<file path="config.mk">
export PLATFORM = asap7
export DESIGN_NAME = i2c_bus_tracker
export DESIGN_NICKNAME = d
export VERILOG_FILES = /design/src/rtl/i2c_pt_pkg.sv /design/src/rtl/i2c_sync_filter.sv /design/src/rtl/i2c_bus_tracker.sv
export SDC_FILE = /design/constraint.sdc
export NUM_CORES = 1
export LEC_CHECK = 0
export BUFFER_PORTS_ARGS = -buffer_cell BUFx4_ASAP7_75t_R
export CORE_MARGIN = 0.5
export CORE_UTILIZATION = 50
export CORNER = TC
export DETAILED_ROUTE_END_ITERATION = 10
export PLACE_DENSITY = 0.72
export SLEW_MARGIN = 10
export SYNTH_ARGS = -nofsm -noshare
export SYNTH_HDL_FRONTEND = slang
export SYNTH_HIERARCHICAL = 1
export SYNTH_MINIMUM_KEEP_SIZE = 0
export SYNTH_SLANG_ARGS = --single-unit
export TNS_END_PERCENT = 100
</file>
<file path="constraint.sdc">
# times in ps, capacitances in fF
create_clock -name system_clk -period 310 [get_ports system_clk]
set_input_delay 31 -clock system_clk [delete_from_list [all_inputs] [get_ports system_clk]]
set_output_delay 31 -clock system_clk [all_outputs]
set_load 10 [all_outputs]
</file>
<file path="src/rtl/i2c_pt_pkg.sv">
// Shared types and constants for the I2C passthrough front end.
//   state_t    : protocol phase tracked by i2c_bus_tracker
//   DIR_*      : SDA buffer direction encoding
//   state_dir(): direction implied by a protocol phase
package i2c_pt_pkg;

  typedef enum logic [2:0] {
    IDLE,
    ADDR,
    ADDR_ACK,
    WR_DATA,
    WR_ACK,
    RD_DATA,
    RD_ACK,
    WAIT_STOP
  } state_t;

  localparam logic DIR_MASTER = 1'b0;
  localparam logic DIR_SLAVE  = 1'b1;

  localparam int                    BIT_CNT_W  = 4;
  localparam logic [BIT_CNT_W-1:0]  BYTE_DONE  = 4'd8;
  localparam int                    IDLE_CNT_W = 17;

  // The slave owns SDA while it acks the master, and while it returns read data.
  function automatic logic state_dir(input state_t s);
    case (s)
      ADDR_ACK, WR_ACK, RD_DATA: return DIR_SLAVE;
      default:                   return DIR_MASTER;
    endcase
  endfunction

endpackage

</file>
<file path="src/rtl/i2c_sync_filter.sv">
// Two-flop synchronizer followed by a glitch filter for one asynchronous pin.
//   system_clk : system clock
//   reset      : synchronous active-low reset; all stages load 1 (idle bus)
//   pin        : raw asynchronous pin
//   level      : filtered level; follows the synchronized pin only after it has
//                disagreed for FILTER_LEN consecutive cycles
module i2c_sync_filter #(
  parameter int FILTER_LEN = 3
) (
  input  logic system_clk,
  input  logic reset,
  input  logic pin,
  output logic level
);

  localparam int            CW   = $clog2(FILTER_LEN + 1);
  localparam logic [CW-1:0] LAST = CW'(FILTER_LEN - 1);

  logic          sync1, sync2;
  logic [CW-1:0] cnt;

  always_ff @(posedge system_clk) begin
    if (!reset) begin
      sync1 <= 1'b1;
      sync2 <= 1'b1;
      level <= 1'b1;
      cnt   <= '0;
    end else begin
      sync1 <= pin;
      sync2 <= sync1;
      // Any cycle of agreement restarts the run, so short glitches never pass.
      if (sync2 == level) begin
        cnt <= '0;
      end else if (cnt == LAST) begin
        level <= sync2;
        cnt   <= '0;
      end else begin
        cnt <= cnt + 1'b1;
      end
    end
  end

endmodule

</file>
<file path="src/rtl/i2c_bus_tracker.sv">
// Protocol tracker for the I2C passthrough. Decodes START / STOP / repeated
// START, the address byte, R/W, data and ACK phases from the filtered bus and
// drives the SDA buffer direction.
//   system_clk    : system clock
//   reset         : synchronous active-low reset
//   master_scl    : raw master SCL pin
//   master_sda    : raw master SDA pin
//   slave_sda_in  : raw SDA level returned from the slave side
//   sda_direction : 0 = master drives toward slave, 1 = slave drives toward master
//   start_stop    : one-cycle pulse on START, repeated START or STOP
//   incycle       : high from START until STOP, timeout or reset
//   addr_byte     : last captured {addr[6:0], rw}
//   addr_valid    : one-cycle pulse when addr_byte updates
//   timeout       : one-cycle pulse on a stalled-clock abort
module i2c_bus_tracker
  import i2c_pt_pkg::*;
#(
  parameter int FILTER_LEN  = 3,
  parameter int TIMEOUT_CYC = 100000
) (
  input  logic       system_clk,
  input  logic       reset,
  input  logic       master_scl,
  input  logic       master_sda,
  input  logic       slave_sda_in,
  output logic       sda_direction,
  output logic       start_stop,
  output logic       incycle,
  output logic [7:0] addr_byte,
  output logic       addr_valid,
  output logic       timeout
);

  localparam logic [IDLE_CNT_W-1:0] TO_LIM = IDLE_CNT_W'(TIMEOUT_CYC);
  localparam logic                  TO_EN  = (TIMEOUT_CYC != 0);

  logic scl_f, sda_f, slv_f;
  logic scl_q, sda_q;

  i2c_sync_filter #(.FILTER_LEN(FILTER_LEN)) u_scl (
    .system_clk(system_clk), .reset(reset), .pin(master_scl),   .level(scl_f));
  i2c_sync_filter #(.FILTER_LEN(FILTER_LEN)) u_sda (
    .system_clk(system_clk), .reset(reset), .pin(master_sda),   .level(sda_f));
  i2c_sync_filter #(.FILTER_LEN(FILTER_LEN)) u_slv (
    .system_clk(system_clk), .reset(reset), .pin(slave_sda_in), .level(slv_f));

  state_t                 state, state_d;
  logic [BIT_CNT_W-1:0]   bit_cnt, bit_cnt_d;
  logic [7:0]             shift, shift_d;
  logic                   ack_bit, ack_bit_d;
  logic [IDLE_CNT_W-1:0]  idle_cnt, idle_cnt_d;
  logic [7:0]             addr_d;
  logic                   incycle_d, start_stop_d, addr_valid_d, timeout_d;

  logic scl_rise, scl_fall, start_det, stop_det, timeout_hit;

  assign scl_rise  =  scl_f & ~scl_q;
  assign scl_fall  = ~scl_f &  scl_q;
  // SCL must be high on both sides of the SDA edge; an SDA move next to an SCL
  // edge is treated as data.
  assign start_det =  sda_q & ~sda_f & scl_f & scl_q;
  assign stop_det  = ~sda_q &  sda_f & scl_f & scl_q;
  assign timeout_hit = TO_EN && incycle && !scl_rise && !scl_fall &&
                       ((idle_cnt + 1'b1) == TO_LIM);

  always_comb begin
    state_d      = state;
    bit_cnt_d    = bit_cnt;
    shift_d      = shift;
    ack_bit_d    = ack_bit;
    idle_cnt_d   = idle_cnt;
    addr_d       = addr_byte;
    incycle_d    = incycle;
    start_stop_d = 1'b0;
    addr_valid_d = 1'b0;
    timeout_d    = 1'b0;

    if (start_det) begin
      state_d      = ADDR;
      bit_cnt_d    = '0;
      incycle_d    = 1'b1;
      start_stop_d = 1'b1;
      idle_cnt_d   = '0;
    end else if (stop_det) begin
      state_d      = IDLE;
      incycle_d    = 1'b0;
      start_stop_d = 1'b1;
      idle_cnt_d   = '0;
    end else if (timeout_hit) begin
      state_d    = IDLE;
      incycle_d  = 1'b0;
      timeout_d  = 1'b1;
      idle_cnt_d = '0;
    end else begin
      if (scl_rise || scl_fall) idle_cnt_d = '0;
      else if (incycle)         idle_cnt_d = idle_cnt + 1'b1;

      // Rising edge: sample only, no phase change.
      if (scl_rise) begin
        case (state)
          ADDR: begin
            shift_d   = {shift[6:0], sda_f};
            bit_cnt_d = bit_cnt + 1'b1;
          end
          WR_DATA, RD_DATA: bit_cnt_d = bit_cnt + 1'b1;
          ADDR_ACK, WR_ACK: ack_bit_d = slv_f;
          RD_ACK:           ack_bit_d = sda_f;
          default: ;
        endcase
      end

      // Falling edge: phase (and therefore direction) changes here only.
      if (scl_fall) begin
        case (state)
          ADDR: if (bit_cnt == BYTE_DONE) begin
            addr_d       = shift;
            addr_valid_d = 1'b1;
            bit_cnt_d    = '0;
            state_d      = ADDR_ACK;
          end
          ADDR_ACK: begin
            if (ack_bit)           state_d = WAIT_STOP;
            else if (addr_byte[0]) state_d = RD_DATA;
            else                   state_d = WR_DATA;
          end
          WR_DATA: if (bit_cnt == BYTE_DONE) begin
            bit_cnt_d = '0;
            state_d   = WR_ACK;
          end
          WR_ACK:  state_d = ack_bit ? WAIT_STOP : WR_DATA;
          RD_DATA: if (bit_cnt == BYTE_DONE) begin
            bit_cnt_d = '0;
            state_d   = RD_ACK;
          end
          RD_ACK:  state_d = ack_bit ? WAIT_STOP : RD_DATA;
          default: ;
        endcase
      end
    end
  end

  always_ff @(posedge system_clk) begin
    if (!reset) begin
      state         <= IDLE;
      bit_cnt       <= '0;
      shift         <= '0;
      ack_bit       <= 1'b1;
      idle_cnt      <= '0;
      scl_q         <= 1'b1;
      sda_q         <= 1'b1;
      sda_direction <= DIR_MASTER;
      start_stop    <= 1'b0;
      incycle       <= 1'b0;
      addr_byte     <= 8'h00;
      addr_valid    <= 1'b0;
      timeout       <= 1'b0;
    end else begin
      state         <= state_d;
      bit_cnt       <= bit_cnt_d;
      shift         <= shift_d;
      ack_bit       <= ack_bit_d;
      idle_cnt      <= idle_cnt_d;
      scl_q         <= scl_f;
      sda_q         <= sda_f;
      sda_direction <= state_dir(state_d);
      start_stop    <= start_stop_d;
      incycle       <= incycle_d;
      addr_byte     <= addr_d;
      addr_valid    <= addr_valid_d;
      timeout       <= timeout_d;
    end
  end

endmodule

</file>
==> impl_results.md, run 1 <==
* Routed via count at 2,644
* Reg clk slew, reported paths at 33 ps
* Yosys cell types at 29
* Count leader, synth: DFFHQNx1
* Post-layout min period at 344 ps
* Largest cells by area after synthesis: DFFHQNx1 46%, NAND2x1 10%, OA211x2 5.8%
* First-pass detailed-route iteration total at 2
* Die W at 9.95 µm
* Worst r2r src: idle_cnt[4]
* Pwr dens at 9200 nW/µm²
* Die Area at 99.1 µm²
* Total Nets Final at 371
* Final hold violations at 0
* Critical Path, Cell by Cell: OR5x1 > OR4x1 > OR5x1 > OA21x2 > OR4x1 > AND3x4 > BUFx6f > AND2x2
* Worst-path cell with the longest stage delay: DFFHQNx1
* Worst-Margin Slew at 72.9 ps
* Crit Path Category: reg -> reg
* Max rail drop VDD at 3.04 mV
* CP endpoint kind: flop
* Fin area at 48.6 µm²
* Final WS setup at -33.6 ps
* CTS tree: done
* DP Cell Count at 411
* Grt M4 use at 0.0311
* Final wirelength at 575 µm
* Pint at 351 µW
* Skew-Pair Late Insertion Delay at 63 ps
* Logic gate share of total power at 0.026
* Final Max Slew Viols at 0
* # IOs at 18
* Antenna Violating Nets Remaining at 0
* Largest stage delay on the critical path at 59 ps
* CTS max path bufs at 2
* Synth Warn # at 35
* Maxcap violations at 0
* Grt peak-use layer: M2
* Critical Path RT at 370 ps
* Area leader, netlist: DFFHQNx1
* Async S/R FF share, synth at 0
* Initial Util at 0.505
* # H-tree levels at 3
* Final core area utilization at 0.612
* Register share of total power at 0.538
* M2 Use GR at 0.183
* Post-synthesis sequential area ratio at 0.458
* Initial DRC count at 24
* GRT Total Usage at 0.0777
* Vias per cell at 6.05
* Yosys top cell area share at 0.458
* Gpl congestion at 0.542
* Lkg Pwr at 50.4 nW
* RR Endpoint: idle_cnt[14]
* CTS sink cnt at 63
* Setup slack, reg-to-reg at -34 ps
* Crit path to: idle_cnt[14]
* Total power at 447 µW
* M3 usage at 0.143
* Slew headroom at 0.772
* Most frequent cells after synthesis: 63 x DFFHQNx1, 49 x INVx1, 46 x NAND2x1
* Critical path launch point: idle_cnt[4]
* Tcrit/Tclk final at 1.11
* Layout cell share with drive strength beyond 1 at 0.356
* Antenna Cells at 0
* CTS Buf Count at 9
* Arrival time worst endpoint at 404 ps
* Area grow syn2layout at 21.3%
* Root Driver: BUFx2
* RSZ-0062 raised after global routing: yes
* Worst setup SP type: flop
* Maximum number of pins on one net before global-route repair at 31
* Final setup vio count at 22
* Dpl hpwl at 418 µm
* DRC viols at 0
* Post-synthesis net count at 313
* Post-placement cell area at 45.6 µm²
* Fillers at 436
* Net Sw Frac at 0.216
* R2R depth at 8
* Layout Skew at 6.42 ps
* Core footprint at 79.4 µm²
* #FFs+latches synth at 63
* Global-route wire length before repair at 1000 µm
* Fin cells at 437
* Failing checks: setup timing
* Synthesized instance count at 308
* Synth Cell Area at 40.1 µm²
* Die Ht at 9.95 µm
* Switching pwr at 96.5 µW
* Vias in the first global route at 2,458
* HP Class: in -> reg
* Top FF cell, synth: DFFHQNx1
* Overflow after GRT at 0
* Synthesized area per cell at 0.130 µm²
* Fmax at 2910 MHz
* Drt wl/cell at 1.32 µm
* Setup TNS at -584 ps
* Critical Path Fanout Max at 6
* Port Buffer Count at 17
* Status: complete, but fails checks
* Power share of the clock group at 0.436
* # rows at 33
==> registers in the layout (all words and copies together) (netlist names), 2 cells and up <==
register and cells:
idle_cnt 17, addr_byte 8, shift 8, bit_cnt 4, state 3, u_scl/cnt 2
u_sda/cnt 2, u_slv/cnt 2
==> timing repair <==
action                                  in CTS  in global routing
setup buffers                                1                  2
pin swaps                                    1                  9
hold buffers                                 5                  2
endpoints found under the setup margin      22                 23
gates resized for setup                      4                  5
endpoints found under the hold margin        9                  2
==> critical path, delay by kind of cell, from the launching register on <==
kind	cells	cell delay, ps
AOI/OAI and AO/OA	1	20
buffers and inverters	1	21
DFF	1	59
and+or+nand+nor	6	241
==> layout by cell type (no fill, tap or decap), types with 3 or more instances in the layout <==
cell	Yosys	final
OA211x2	20	20
INVx1	49	47
XOR2x2	4	4
BUFx2	10	17
OA21x2	6	6
XOR2x1	3	3
OAI21x1	5	5
AND2x2	6	5
OR3x1	15	15
AND4x1	10	10
XNOR2x2	3	3
NOR2x1	10	10
INVx3	0	3
NAND2x1	46	46
OR4x1	6	6
AND4x2	6	6
AO21x1	5	5
AND3x1	18	18
BUFx3	0	31
BUFx4	0	17
DFFHQNx1	63	63
OR2x2	10	10
==> power groups by stage <==
stage               logic [mW]  clock network, mW  registers, mW
floorplan              0.00574                  0          0.251
global placement       0.00941                  0          0.251
detailed placement     0.00949                  0          0.251
CTS                     0.0110              0.197          0.240
global route            0.0123              0.204          0.240
finish                  0.0117              0.195          0.240
==> layout make-up <==
cell class | instances | area (µm²) | share of cell area
multi-input combinational | 185 | 18.9 | 0.388
clock buffer | 13 | 1.72 | 0.0354
sequential | 63 | 18.4 | 0.378
clock inverter | 3 | 0.219 | 0.00450
tap | 66 | 1.92 | 0.0396
inverter | 49 | 2.17 | 0.0447
timing repair buffer | 58 | 5.37 | 0.110
==> logic make-up (layout without fill, tap and decap cells) <==
kind of cell | count (synthesis) | in the layout | share of synthesized area
flip-flops | 63 | 63 | 0.458
AO/OA/AOI/OAI | 41 | 41 | 0.116
XOR/XNOR | 10 | 10 | 0.0411
buffers and inverters | 60 | 123 | 0.0753
AND/OR/NAND/NOR | 134 | 134 | 0.310
==> through the flow <==
stage | hold slack [ps] | setup WS, ps
6_report | 7.07 | -33.6
5_1_grt | 2.73 | -37.3
4_1_cts | 0.582 | -31.7
3_5_place_dp | 45.9 | -27.8
3_3_place_gp | 45.9 | -22.9
2_1_floorplan | 25.7 | -52.8
==> metal layers <==
layer,vias to the layer above,share of wire,wire [µm]
M1,1137,-,-
M2,1419,0.44,255
M3,68,0.48,275
M4,20,0.057,33
M5,0,0.019,11
M6,0,0,0
M7,-,0,0
==> worst min path at each step <==
stage / from / slack (ps) / endpoint / depth (start not counted)
floorplan: reset / 26 / u_scl/sync2 / 1
global placement: u_scl/sync1 / 46 / u_scl/sync2 / 1
detailed placement: u_scl/sync1 / 46 / u_scl/sync2 / 1
CTS: master_scl / 0.6 / u_scl/sync1 / 4
global route: reset / 3 / scl_q / 3
finish: reset / 7 / u_slv/sync2 / 3
(Power assumes the default switching activity.)
==> inputs of run 2 (changes only) <==
--- a/config.mk
+++ b/config.mk
@@ -5,7 +5,7 @@
 export SDC_FILE = /design/constraint.sdc
 export NUM_CORES = 1
 export LEC_CHECK = 0
-export BUFFER_PORTS_ARGS = -buffer_cell BUFx4_ASAP7_75t_R
+export BUFFER_PORTS_ARGS = -buffer_cell BUFx3_ASAP7_75t_R
 export CORE_MARGIN = 0.5
 export CORE_UTILIZATION = 50
 export CORNER = TC
==> impl_results.md, run 2 (synthesized netlist as in run 1, its figures left out) <==
* Status: complete, but fails checks
* HP Class: in -> reg
* DP Cell Count at 411 (unchanged)
* Most frequent cells in the layout: 63 x DFFHQNx1, 51 x BUFx3, 47 x INVx1
* Lkg Pwr at 51.0 nW (+1.1%)
* Area grow syn2layout at 22.2%
* Critical Path Fanout Max at 6 (unchanged)
* Logic gate share of total power at 0.027 (about the same)
* Antenna Cells at 0 (unchanged)
* Die Area at 99.1 µm² (unchanged)
* Tcrit/Tclk final at 1.10 (-0.00847)
* GRT Total Usage at 0.0760 (-0.00165)
* Reg clk slew, reported paths at 33 ps (about the same)
* Vias in the first global route at 2,428 (-1.2%)
* Largest register FFs at 17 (unchanged)
* Die Ht at 9.95 µm (unchanged)
* Fmax at 2930 MHz (+0.77%)
* Biggest regs: idle_cnt (17), addr_byte (8), shift (8)
* Port Buffer Count at 17 (unchanged)
* Failing checks: setup timing
* Final setup vio count at 22 (unchanged)
* Initial DRC count at 55 (+130%)
* Routed via count at 2,625 (-0.72%)
* Net Sw Frac at 0.208 (-0.00744)
* Switching pwr at 96.2 µW (-0.26%)
* CP endpoint kind: flop
* Worst Path Buf+Inv at 1 (unchanged)
* Final WS setup at -31.0 ps (+2.63 ps)
* First-pass detailed-route iteration total at 4 (+2)
* Critical Path RT at 370 ps (about the same)
* Overflow after GRT at 0 (unchanged)
* Total Nets Final at 376 (+1.3%)
* CTS max path bufs at 2 (unchanged)
* Critical Path, Cell by Cell: OR5x1 > OR4x1 > OR5x1 > OA21x2 > OR4x1 > AND3x4 > BUFx6f > AND2x4
* Setup slack, reg-to-reg at -31 ps (+3 ps)
* Top Family by Delay on Critical Path: simple AND/OR/NAND/NOR gates
* Maximum number of pins on one net before global-route repair at 33 (+6.5%)
* Final wirelength at 569 µm (-1.0%)
* Pwr dens at 9430 nW/µm² (+2.6%)
* Register share of total power at 0.521 (-0.017)
* Post-Place Worst Slack at -25.2 ps (+2.61 ps)
* Worst setup SP type: flop
* Commonest non-fill, non-tap cell in the layout: DFFHQNx1
* # rows at 33 (unchanged)
* Die W at 9.95 µm (unchanged)
* # H-tree levels at 3 (unchanged)
* Arrival time worst endpoint at 401 ps (-3 ps)
* Layout Skew at 6.15 ps (-0.272 ps)
* Drt wl/cell at 1.29 µm (-2.2%)
* Root Driver: BUFx2
* Final Max Slew Viols at 0 (unchanged)
* CTS sink cnt at 63 (unchanged)
* Power share of the clock group at 0.453 (+0.017)
* Core footprint at 79.4 µm² (unchanged)
* Antenna Violating Nets Remaining at 0 (unchanged)
* Vias per cell at 5.94 (-1.8%)
* Initial Util at 0.505 (unchanged)
* Pint at 366 µW (+4.3%)
* CTS tree: done
* Global-route wire length before repair at 963 µm (-4.0%)
* Gpl congestion at 0.535 (-1.2%)
* Layout cell share with drive strength beyond 1 at 0.364 (+0.00857)
* Fin cells at 442 (+1.1%)
* Crit Path Category: reg -> reg
* Largest stage delay on the critical path at 58 ps (about the same)
* DRC viols at 0 (unchanged)
* Maxcap violations at 0 (unchanged)
* Slew headroom at 0.759 (-0.0129)
* RSZ-0062 raised after global routing: yes
* Worst-Margin Slew at 77.0 ps (+4.14 ps)
* CTS Buf Count at 9 (unchanged)
* Final hold violations at 0 (unchanged)
* # IOs at 18 (unchanged)
* Skew-Pair Late Insertion Delay at 64 ps (about the same)
* Max rail drop VDD at 3.60 mV (+18%)
* Dpl hpwl at 402 µm (-3.8%)
* Worst-path cell with the longest stage delay: OR5x1
* Largest Register: idle_cnt
* Post-layout min period at 341 ps (-2.63 ps)
run 2: power groups by stage:
stage | sequential, mW | clock [mW] | combinational (mW)
after floorplan | 0.251 | 0 | 0.00574
after global placement | 0.251 | 0 | 0.00927
after detailed placement | 0.251 | 0 | 0.00930
after CTS | 0.240 | 0.212 | 0.0116
after global routing | 0.240 | 0.218 | 0.0128
final | 0.240 | 0.209 | 0.0123
run 2: cell type report:
cell class,count,area [µm²]
clock buffers,14,1.97
flip-flops and latches,63,18.4
clock inverters,2,0.146
multi-input cells,185,18.9
repair buffers,63,5.48
fillers,419,30.4
well taps,66,1.92
inverters,49,2.17
run 2: what timing repair did:
| action | CTS | global route |
|---|---|---|
| hold endpoints to repair | 6 | 0 |
| setup buffers | 1 | 3 |
| gates cloned | 0 | 1 |
| pin swaps | 5 | 10 |
| setup endpoints to repair | 22 | 23 |
| hold buffers | 10 | 0 |
| gates resized for setup | 2 | 5 |
run 2: final timing paths:
kind / start / endpoint / depth (start not counted)
setup / recovery: idle_cnt[3] / idle_cnt[16] / 8
hold / removal: reset / u_slv/sync2 / 3
setup reg to reg: idle_cnt[3] / idle_cnt[16] / 8
hold reg to reg: u_scl/sync1 / u_scl/sync2 / 1
run 2: worst min-delay path, delay by kind of cell:
kind	cells	cell delay, ps
buf+inv	2	50
simple gates	1	13
run 2: metrics by stage:
step,util,power (mW),setup TNS (ps),hold slack [ps],area [µm²]
global placement,0.572,0.260,-408,45.9,45.4
floorplan,-,0.257,-788,25.7,40.1
CTS,0.610,0.464,-568,11.7,48.4
global route,0.617,0.472,-758,8.78,49.0
detailed placement,0.572,0.260,-459,46.0,45.4
finish,0.617,0.462,-554,13.8,49.0
run 2: per-layer routing:
layer,vias up,wire [µm],track usage
M1,1147,-,-
M2,1375,254,0.181
M3,86,264,0.136
M4,17,36,0.0265
M5,0,14,0.0319
M6,0,0,0
M7,-,0,0
==> inputs of run 3 (changes only) <==
--- a/config.mk
+++ b/config.mk
@@ -10,7 +10,7 @@
 export CORE_UTILIZATION = 50
 export CORNER = TC
 export DETAILED_ROUTE_END_ITERATION = 10
-export PLACE_DENSITY = 0.72
+export PLACE_DENSITY = 0.7
 export SLEW_MARGIN = 10
 export SYNTH_ARGS = -nofsm -noshare
 export SYNTH_HDL_FRONTEND = slang
==> constraint.sdc (replaced) <==
# times in ps, capacitances in fF
create_clock -name system_clk -period 350 [get_ports system_clk]
set_input_delay 35 -clock system_clk [delete_from_list [all_inputs] [get_ports system_clk]]
set_output_delay 35 -clock system_clk [all_outputs]
set_load 10 [all_outputs]
==> impl_results.md, run 3 (synthesized netlist as in run 1, its figures left out) <==
* Largest register FFs at 17 (unchanged)
* Layout Skew at 6.88 ps (+0.731 ps)
* Pwr dens at 7930 nW/µm² (-16%)
* # IOs at 18 (unchanged)
* WHS Path Cells at 5 (+2)
* Die Area at 99.1 µm² (unchanged)
* Final setup vio count at 0 (-100%)
* Most frequent cells in the layout: 63 x DFFHQNx1, 49 x INVx1, 46 x NAND2x1
* Critical Path RT at 401 ps (+31 ps)
* Final hold violations at 0 (unchanged)
* Status: completed
* Lkg Pwr at 46.3 nW (-9.1%)
* Arrival time worst endpoint at 398 ps (-3 ps)
* Maxcap violations at 0 (unchanged)
* Initial Util at 0.505 (unchanged)
* Biggest regs: idle_cnt (17), addr_byte (8), shift (8)
* CTS tree: done
* WL M2 at 244 µm (-3.9%)
* WL M4 at 29 µm (-19%)
* Reg clk slew, reported paths at 35 ps (+2 ps)
* Layout cell share with drive strength beyond 1 at 0.327 (-0.0375)
* Crit Path Category: reg -> reg
* Die Ht at 9.95 µm (unchanged)
* Worst setup SP type: flop
* CTS max path bufs at 2 (unchanged)
* # rows at 33 (unchanged)
* HP Class: in -> reg
* Antenna Violating Nets Remaining at 0 (unchanged)
* M3 wire length at 282 µm (+6.8%)
* Slew headroom at 0.539 (-0.220)
* Fmax at 2880 MHz (-1.9%)
* Largest Register: idle_cnt
* Global-route wire length before repair at 993 µm (+3.1%)
* Fillers at 430 (+2.6%)
* Overflow after GRT at 0 (unchanged)
* Commonest non-fill, non-tap cell in the layout: DFFHQNx1
* First-pass detailed-route iteration total at 3 (-1)
* Core footprint at 79.4 µm² (unchanged)
* Gpl congestion at 0.534 (-0.35%)
* Final wirelength at 568 µm (-0.18%)
* RSZ-0062 raised after global routing: yes
* # H-tree levels at 3 (unchanged)
* Critical Path Fanout Max at 4 (-2)
* Worst-Margin Slew at 147 ps (+70.5 ps)
* Maximum number of pins on one net before global-route repair at 45 (+36%)
* Routed via count at 2,586 (-1.5%)
* CP endpoint kind: flop
* Vias in the first global route at 2,442 (+0.58%)
* Skew-Pair Late Insertion Delay at 64 ps (about the same)
* Min-delay src: master_sda
* Total power at 370 µW (-20%)
* Total Nets Final at 358 (-4.8%)
* R2R depth at 8 (unchanged)
* DRC viols at 0 (unchanged)
* CTS sink cnt at 63 (unchanged)
* Root Driver: BUFx2
* Final Max Slew Viols at 0 (unchanged)
* Critical path launch point: idle_cnt[4]
* Vias per cell at 6.10 (+2.7%)
* Post-layout min period at 347 ps (+6.47 ps)
* Area grow syn2layout at 16.4%
* Initial DRC count at 37 (-33%)
* Die W at 9.95 µm (unchanged)
* Final hold slack at 14.7 ps (+0.865 ps)
* CTS Buf Count at 9 (unchanged)
* RR Endpoint: idle_cnt[16]
* Dpl hpwl at 420 µm (+4.4%)
* Drt wl/cell at 1.34 µm (+4.1%)
* GRT Total Usage at 0.0776 (+0.00151)
* Hold path endpoint: u_sda/sync1
* Tcrit/Tclk final at 0.993 (-0.107)
* Setup slack, reg-to-reg at 3 ps (+34 ps)
* Antenna Cells at 0 (unchanged)
* Max rail drop VDD at 2.41 mV (-33%)
* Port Buffer Count at 17 (unchanged)
* Worst r2r src: idle_cnt[4]
run 3: cell count changes in the layout (fill, tap and decap cells not counted), sizes merged:
cell,before,now
BUF,77,55
INV,51,55
run 3: worst max-delay path, cell delays in order, from the launching register on:
cell	delay, ps
DFFHQNx1	60
OR5x1	61
OR4x1	46
BUFx3	24
OR3x1	34
OR2x2	28
OR3x1	33
XNOR2x2	30
AND2x2	19
run 3: where the power goes:
group          leakage, nW  internal (mW)  switching (mW)
combinational         30.7        0.00421         0.00540
clock                 1.89         0.0623          0.0850
sequential            13.8          0.212        0.000854
total                 46.3          0.278          0.0913
run 3: cell type report:
cell class              instances  area, µm²  share of cell area
well taps                      66       1.92              0.0413
multi-input cells             185       18.7               0.401
inverters                      49       2.14              0.0460
flip-flops and latches         63       18.4               0.394
clock inverters                 6      0.496              0.0106
repair buffers                 45       3.92              0.0841
clock buffers                  10       1.09              0.0234
run 3: how the worst max path moves through the flow:
stage	slack, ps	end
after floorplan	-13	idle_cnt[14]
after global placement	14	idle_cnt[16]
after detailed placement	8	idle_cnt[16]
after CTS	4	idle_cnt[16]
after global routing	-3	idle_cnt[16]
final	3	idle_cnt[16]
run 3: repair_timing:
action	4_1_cts	5_1_grt
hold buffers	6	1
resized for setup	0	3
setup buffers	0	2
endpoints found under the setup margin	0	9
endpoints found under the hold margin	3	1
run 3: through the flow:
stage | TNS, ps | setup slack (ps) | utilization | instances | cell area [µm²]
6_report | 0 | 2.57 | 0.588 | 424 | 46.6
3_3_place_gp | 0 | 13.9 | 0.558 | 399 | 44.3
2_1_floorplan | -98.5 | -12.8 | - | 308 | 40.1
5_1_grt | -12.1 | -3.09 | 0.588 | 424 | 46.6
4_1_cts | 0 | 4.43 | 0.583 | 421 | 46.3
3_5_place_dp | 0 | 7.69 | 0.558 | 399 | 44.3
run 3: routing by layer:
metal | GRT usage | up-vias | part of all wire
M1 | - | 1111 | -
M4 | 0.0195 | 20 | 0.051
M2 | 0.174 | 1366 | 0.43
M7 | 0 | - | 0
M6 | 0 | 0 | 0
M5 | 0.0297 | 0 | 0.021
M3 | 0.155 | 89 | 0.50
